==> config.mk <==
export PLATFORM = asap7
export DESIGN_NAME = vga_timing_generator
export DESIGN_NICKNAME = d
export VERILOG_FILES = /design/src/rtl/vga_pkg.sv /design/src/rtl/vga_wrap_counter.sv /design/src/rtl/vga_timing_generator.sv
export SDC_FILE = /design/constraint.sdc
export NUM_CORES = 1
export LEC_CHECK = 0
export BUFFER_PORTS_ARGS = -buffer_cell BUFx2_ASAP7_75t_R
export CAP_MARGIN = 20
export CORE_MARGIN = 2.5
export CORE_UTILIZATION = 45
export CORNER = BC
export DETAILED_ROUTE_END_ITERATION = 10
export PLACE_DENSITY = 0.74
export SYNTH_ARGS = -nofsm -noshare
export SYNTH_HDL_FRONTEND = slang
export SYNTH_SLANG_ARGS = --single-unit
==> constraint.sdc <==
# times in ps, capacitances in fF
create_clock -name clk -period 220 [get_ports clk]
set_clock_uncertainty 5 [all_clocks]
set_input_delay 55 -clock clk [delete_from_list [all_inputs] [get_ports clk]]
set_output_delay 55 -clock clk [all_outputs]
set_load 1 [all_outputs]
==> src/rtl/vga_pkg.sv <==
// Shared VGA definitions: sub-pixel phase encodings, 640x480@60 timing
// constants and counter widths. Also imported by the text-mode pixel generator.
package vga_pkg;

   // Sub-pixel phases within one 25 MHz pixel (four 100 MHz clocks)
   typedef enum logic [1:0] {
      TEXT_FETCH  = 2'd0,
      GLYPH_FETCH = 2'd1,
      WAIT        = 2'd2,
      DRAW        = 2'd3
   } pixel_state_e;

   localparam int VGA_SUB_PIXEL_WIDTH = 2;
   localparam int VGA_PIXEL_WIDTH     = 10;
   localparam int VGA_LINE_WIDTH      = 10;

   localparam int VGA_H_VISIBLE = 640;
   localparam int VGA_H_FP      = 16;
   localparam int VGA_H_SYNC    = 96;
   localparam int VGA_H_BP      = 48;

   localparam int VGA_V_VISIBLE = 480;
   localparam int VGA_V_FP      = 10;
   localparam int VGA_V_SYNC    = 2;
   localparam int VGA_V_BP      = 33;

   // 640x480 uses negative sync polarity
   localparam logic VGA_SYNC_ACTIVE = 1'b0;

   // Inclusive window test done at 32 bits so no counter value is truncated
   function automatic logic in_window(input int unsigned v,
                                      input int unsigned lo,
                                      input int unsigned hi);
      return (v >= lo) && (v <= hi);
   endfunction

endpackage

==> src/rtl/vga_wrap_counter.sv <==
// Modulo-(MAX+1) counter with a combinational wrap flag so several
// instances can be chained (phase -> pixel -> line).
module vga_wrap_counter #(
   parameter int WIDTH = 10,
   parameter int MAX   = 799
) (
   input  logic             clk,
   input  logic             reset,
   input  logic             clear,
   input  logic             inc,
   output logic [WIDTH-1:0] count,
   output logic             wrap
);

   localparam logic [WIDTH-1:0] MAX_C = WIDTH'(MAX);

   logic [WIDTH-1:0] count_q;
   logic [WIDTH-1:0] count_d;

   // Next count: advance on inc, return to zero after MAX
   always_comb begin
      wrap    = inc && (count_q == MAX_C);
      count_d = count_q;
      if (inc) begin
         count_d = wrap ? '0 : count_q + 1'b1;
      end
   end

   // Count register; reset and clear both force zero
   always_ff @(posedge clk) begin
      if (reset || clear) begin
         count_q <= '0;
      end else begin
         count_q <= count_d;
      end
   end

   assign count = count_q;

endmodule

==> src/rtl/vga_timing_generator.sv <==
// VGA timing master: sub-pixel phase, pixel and line counters plus
// hsync/vsync/video_on aligned to the pixel generator's colour register.
// Optional feature macro: VGA_FRAME_STROBE_EN enables the frame_start strobe;
// without it frame_start is tied low.
module vga_timing_generator
   import vga_pkg::*;
#(
   parameter int   SUB_PIXEL_WIDTH = VGA_SUB_PIXEL_WIDTH,
   parameter int   PIXEL_WIDTH     = VGA_PIXEL_WIDTH,
   parameter int   LINE_WIDTH      = VGA_LINE_WIDTH,
   parameter int   H_VISIBLE       = VGA_H_VISIBLE,
   parameter int   H_FP            = VGA_H_FP,
   parameter int   H_SYNC          = VGA_H_SYNC,
   parameter int   H_BP            = VGA_H_BP,
   parameter int   V_VISIBLE       = VGA_V_VISIBLE,
   parameter int   V_FP            = VGA_V_FP,
   parameter int   V_SYNC          = VGA_V_SYNC,
   parameter int   V_BP            = VGA_V_BP,
   parameter logic SYNC_ACTIVE     = VGA_SYNC_ACTIVE
) (
   input  logic                       clk,
   input  logic                       reset,
   input  logic                       enable,
   output logic [PIXEL_WIDTH-1:0]     pixel_counter,
   output logic [LINE_WIDTH-1:0]      line_counter,
   output logic [SUB_PIXEL_WIDTH-1:0] pixel_state,
   output logic                       hsync,
   output logic                       vsync,
   output logic                       video_on,
   output logic                       frame_start
);

   localparam int H_TOTAL      = H_VISIBLE + H_FP + H_SYNC + H_BP;
   localparam int V_TOTAL      = V_VISIBLE + V_FP + V_SYNC + V_BP;
   localparam int H_SYNC_START = H_VISIBLE + H_FP;
   localparam int H_SYNC_END   = H_SYNC_START + H_SYNC - 1;
   localparam int V_SYNC_START = V_VISIBLE + V_FP;
   localparam int V_SYNC_END   = V_SYNC_START + V_SYNC - 1;

   logic phase_wrap;
   logic pixel_wrap;
   logic line_wrap;
   logic hold;

   // enable low restarts the frame rather than pausing it
   assign hold = ~enable;

   vga_wrap_counter #(.WIDTH(SUB_PIXEL_WIDTH), .MAX((2 ** SUB_PIXEL_WIDTH) - 1)) u_phase (
      .clk   (clk),
      .reset (reset),
      .clear (hold),
      .inc   (1'b1),
      .count (pixel_state),
      .wrap  (phase_wrap)
   );

   vga_wrap_counter #(.WIDTH(PIXEL_WIDTH), .MAX(H_TOTAL - 1)) u_pixel (
      .clk   (clk),
      .reset (reset),
      .clear (hold),
      .inc   (phase_wrap),
      .count (pixel_counter),
      .wrap  (pixel_wrap)
   );

   vga_wrap_counter #(.WIDTH(LINE_WIDTH), .MAX(V_TOTAL - 1)) u_line (
      .clk   (clk),
      .reset (reset),
      .clear (hold),
      .inc   (pixel_wrap),
      .count (line_counter),
      .wrap  (line_wrap)
   );

   logic hsync_q, hsync_d;
   logic vsync_q, vsync_d;
   logic video_on_q, video_on_d;

   // Decode sync/blank from the pre-increment counters; update only as DRAW ends
   always_comb begin
      hsync_d    = hsync_q;
      vsync_d    = vsync_q;
      video_on_d = video_on_q;
      if (phase_wrap) begin
         hsync_d = in_window(32'(pixel_counter), H_SYNC_START, H_SYNC_END)
                   ? SYNC_ACTIVE : ~SYNC_ACTIVE;
         vsync_d = in_window(32'(line_counter), V_SYNC_START, V_SYNC_END)
                   ? SYNC_ACTIVE : ~SYNC_ACTIVE;
         video_on_d = (32'(pixel_counter) < H_VISIBLE) && (32'(line_counter) < V_VISIBLE);
      end
   end

   // Sync/blank output registers; reset or hold forces inactive levels
   always_ff @(posedge clk) begin
      if (reset || hold) begin
         hsync_q    <= ~SYNC_ACTIVE;
         vsync_q    <= ~SYNC_ACTIVE;
         video_on_q <= 1'b0;
      end else begin
         hsync_q    <= hsync_d;
         vsync_q    <= vsync_d;
         video_on_q <= video_on_d;
      end
   end

   assign hsync    = hsync_q;
   assign vsync    = vsync_q;
   assign video_on = video_on_q;

`ifdef VGA_FRAME_STROBE_EN
   logic frame_start_q;

   // One-clock strobe on the edge where the whole frame wraps to (0,0)
   always_ff @(posedge clk) begin
      if (reset || hold) begin
         frame_start_q <= 1'b0;
      end else begin
         frame_start_q <= line_wrap;
      end
   end

   assign frame_start = frame_start_q;
`else
   logic line_wrap_unused;

   assign line_wrap_unused = line_wrap;
   assign frame_start      = 1'b0;
`endif

endmodule

; ---- Word level (Yosys, flattened, before mapping)
; Index checks and enable logic that the tools add are counted.
[op_classes]
addsub = 3
n_lt_le_gt_ge = 6
n_eq_ne = 3
muxes = 4
bitwise_logic = 1
reduce_logical = 7
[ops]
columns = cell, count
row1 = $add 10x1->10 const B, 2
row2 = $eq 10x10->1 const B, 2
row3 = $mux 10, 2
row4 = $ge 10x10->1 const B, 1
row5 = $ge 10x9->1 const B, 1
row6 = $le 10x10->1 const B, 1
row7 = $le 10x9->1 const B, 1
row8 = $lt 10x10->1 const B, 1
row9 = $lt 10x9->1 const B, 1
row10 = $logic_and 1x1->1, 5
row11 = $add 2x1->2 const B, 1
row12 = $eq 2x2->1 const B, 1
row13 = $mux 1, 2
row14 = $reduce_or 2->1, 1
row15 = $logic_or 1x1->1, 1
row16 = $not 1->1, 1
[totals]
ff_bits = 25
input_bits = 3
out_inout_bits = 26
word_cells = 30

; ---- Longest topological paths before layout
[logic_depth]
ltp_word = 4
mapped_depth = 6
ltp_nobuf = 4

; ---- By module
; Synthesis repeated with hierarchy kept, for this count alone.
[hier_totals]
cells_unflattened = 157
area_unflattened_um2 = 19.435
[by_module_without_submodules]
columns = module, n_inst, cells_per_inst, area_per_inst_um2, seq_area_each_um2
row1 = vga_wrap_counter (u_pixel), 1, 58, 7.261, 2.916
row2 = vga_wrap_counter (u_line), 1, 57, 7.188, 2.916
row3 = vga_timing_generator, 1, 31, 3.222, 0.875
row4 = vga_wrap_counter (u_phase), 1, 11, 1.764, 0.583

; ---- Worst setup path before layout
; OpenSTA, ideal clock, no wires.
[synth_path]
kind = register to register
startpoint = register u_phase.count_q[0], in the netlist u_phase.count[0]
endpoint = register u_line.count_q[9], in the netlist u_line.count[9]
setup_ps = 14.9
arrival_ps = 170.8
required_time_ps = 200.1
path_slack_ps = 29.2
stages_incl_launch_ff = 7
n_path_buf = 2
period_less_slack_ps = 190.8
cell_sequence = DFFHQNx1 -> OR5x1 -> BUFx6f -> OR2x6 -> BUFx12f -> OR5x1 -> AOI21x1
[synth_via]
elab_chain_len = 4
[synth_rtl]
columns = item, line_no
row1 = "start, declared", vga_wrap_counter.sv:17  ; logic [WIDTH-1:0] count_q;
row2 = "start signal, assigned", vga_wrap_counter.sv:34  ; count_q <= count_d;
row3 = $eq 2x2->1 *, vga_wrap_counter.sv:22  ; wrap = inc && (count_q == MAX_C);
row4 = $logic_and 1x1->1 *, vga_wrap_counter.sv:22
row5 = $logic_and 1x1->1, vga_wrap_counter.sv:22
row6 = $mux 10, vga_wrap_counter.sv:25  ; count_d = wrap ? '0 : count_q + 1'b1;
row7 = "end signal, assigned", vga_wrap_counter.sv:34
row8 = "end, declared", vga_wrap_counter.sv:17
; Every way passes the cells marked *; elsewhere a longest branch is shown, timed or not.
; A chain may end at the register's enable or synchronous reset.

; ---- Worst setup path after layout
[layout_path]
startpoint = register u_line.count_q[0], in the netlist u_line.count[0]
endpoint = output line_counter[0]
[layout_lines]
columns = item, line_no
row1 = "end, declared", vga_timing_generator.sv:25  ; output logic [LINE_WIDTH-1:0] line_counter,
; No word-level cell between the ends.

==> run metrics <==
syn_nets between 150 and 200; Power Density 10800 nW/um^2; yosys warns 1; num ports 29; antenna diode count 0; Final Max Tran Viols 0; FF-to-FF End u_line.count[1]; FF+latch count, synth 25; reg2reg setup slack 24 ps; CP max-delay cell DFFHQNx1; Max Freq slightly above 5 GHz; worst min path class in -> reg; final setup fails 0; CTS resizes 0; first-pass GRT wire length approximately 730 um; routed vias between 1500 and 2000; fin crit period approximately 200 ps; Hold Path Depth 2; worst-case reg-to-reg path depth 5; Reg2Reg Launch Point u_phase.count[0]; final wirelength ~460 um; Rel. slew slack 81.7%; VDD IR-drop max 2.53 mV; Clock transition at path regs between 30 and 40 ps; Syn Area/Cell approximately 0.13 um^2; Rows 24; Fin. Hold Viols 0; initial core utilization 47.9%; Levels on crit path 2; overall routing resource usage 4.01%; total CTS buffers 3; final worst slack roughly 22 ps; Syn Inst Count between 150 and 200; Port Buffers 27; CP cell instances INVx1, BUFx2; Avg Vias per Cell about 6.7; Worst Setup SP u_line.count[0]; DR WL/cell approximately 1.9 um; kind of critical path reg -> out; TNS Setup 0 ps; worst stage delay on the critical path 54 ps; Final nets around 200; Worst-Margin Slew 58.6 ps; die width 11.9 um; gp weighted congestion 0.524; synthesized area 21.1 um^2; CP endpoint kind primary output; CTS tree done; Leak 0.0146 uW; Root Driver BUFx2; Worst-Skew Late Latency 37 ps; die area ~140 um^2; fin crit share 90.1%; detailed-placement wirelength estimate about 360 um; 1st-pass router iterations 2; Final ANT Viol Nets 0; total gr overflow 0; synth unique cells 33; Startpoint Class register; Setup WS pre-CTS 23.2 ps; number of max-cap violations 0; CP top delay family flip-flops; Die Ht 11.9 um; worst path arrival time around 140 ps; CTS Buffer Depth 2; largest net degree at the start of global routing 17; CTS sink cnt 25; status completed; H-tree depth 1; Buf/Inv on CP 2; Hold Buf Count CTS 0; crit path capture line_counter[0]; sequential-to-total area share from yosys stat roughly a third; core footprint 44.1 um^2; fraction of layout cells with a size suffix above 1 between 30% and 40%; area growth from synthesis to layout 13.7%; Post-CTS Setup Bufs 0; vias in the first global route around 1500; DRC 0; Worst Path Required 160 ps; First DRT Iteration DRCs 105; RSZ-0062 raised after global routing false; critical path peak fanout 6
## synthesized netlist by cell type, drive strengths merged
master  instances  share of area, %
AND2            5               2.1
DFFHQN         25                34
AND4            6               2.9
AO21            7               2.9
OAI21           3               1.7
OR3             7               3.1
NOR2            6               2.5
OA31            2               2.1
AND5            7               4.7
OA211           2               1.1
AO31            5               5.5
INV            27               5.7
XOR2            1              0.76
OR2             5               2.5
AND3           13               5.4
TIELO           1              0.21
OR5             7               3.9
NAND2          11               4.6
XNOR2           2               1.6
OA21            2              0.97
AOI21           4               2.2
BUF             9               4.8
OR4             9               4.5
## worst min-delay path by stage
| stage | start | endpoint | slack, ps |
|---|---|---|---|
| after floorplan | hsync | hsync | 41 |
| after global placement | hsync | hsync | 43 |
| after detailed placement | u_pixel.count[2] | u_pixel.count[2] | 43 |
| after CTS | enable | u_phase.count[1] | 28 |
| after global routing | enable | u_phase.count[1] | 27 |
| final | enable | u_phase.count[1] | 29 |
## registers in the layout, summed over array words and instances (netlist names)
name	flops
u_pixel.count	10
u_line.count	10
vsync	1
u_phase.count	2
video_on	1
hsync	1
## worst register-to-register path, stage by stage, from the launching register on
cell and delay [ps]:
DFFHQNx1 53, OR5x1 41, NOR2x1 30, BUFx3 25, AO31x2 16, AND3x2 20
## stage by stage
stage               area, um^2  hold WS, ps  power (uW)  instances  util, %
detailed placement        23.8         42.8         189        235     53.9
floorplan                 21.1         41.0         186        166        -
global placement          23.8         43.0         189        235     53.9
finish                    24.0         28.5         259        239     54.5
global route              24.0         26.7         266        239     54.5
CTS                       24.0         27.7         260        239     54.5
## cells in the final DEF, fill, tap and decap left out, drive strengths merged
| master | n |
|---|---|
| OR5 | 7 |
| TIELO | 1 |
| OR2 | 5 |
| OA21 | 2 |
| AOI21 | 4 |
| NOR2 | 6 |
| OR3 | 7 |
| AO31 | 5 |
| OA31 | 2 |
| DFFHQN | 25 |
| OA211 | 2 |
| NAND2 | 11 |
| INV | 27 |
| XOR2 | 1 |
| OAI21 | 3 |
| XNOR2 | 2 |
| BUF | 34 |
| AND3 | 13 |
| AND5 | 7 |
| OR4 | 9 |
| AND4 | 6 |
| AND2 | 5 |
| AO21 | 7 |
## cell families (layout without fill, tap and decap cells)
group                  count (synthesis)  after routing  synth area share (%)
XOR/XNOR                               3              3                  2.34
flip-flops                            25             25                  34.5
other                                  1              1                 0.207
buffers and inverters                 36             61                  10.5
AND/OR/NAND/NOR                       76             76                  36.1
AO/OA/AOI/OAI                         25             25                  16.4
## final cells by class
cell class	count	area, um^2
well taps	48	1.40
repair buffers	30	2.23
tie cells	1	0.0437
multi-input cells	104	11.6
inverters	27	1.20
fillers	253	20.0
flip-flops and latches	25	7.29
clock buffers	4	0.292
## layer usage
layer / up-vias / track usage, % / routed length (um)
M7: - / 0 / 0
M6: 0 / 0 / 0
M5: 0 / 0.768 / 14
M4: 18 / 2.23 / 48
M3: 85 / 8.35 / 236
M2: 854 / 8.02 / 160
M1: 633 / - / -
## power by group
part           leakage, uW  switching, uW  internal (uW)
sequential         0.00404           1.09            171
clock             0.000174           52.3           24.5
combinational       0.0104           6.05           3.92
No activity file was read; power rests on OpenSTA's default activity.
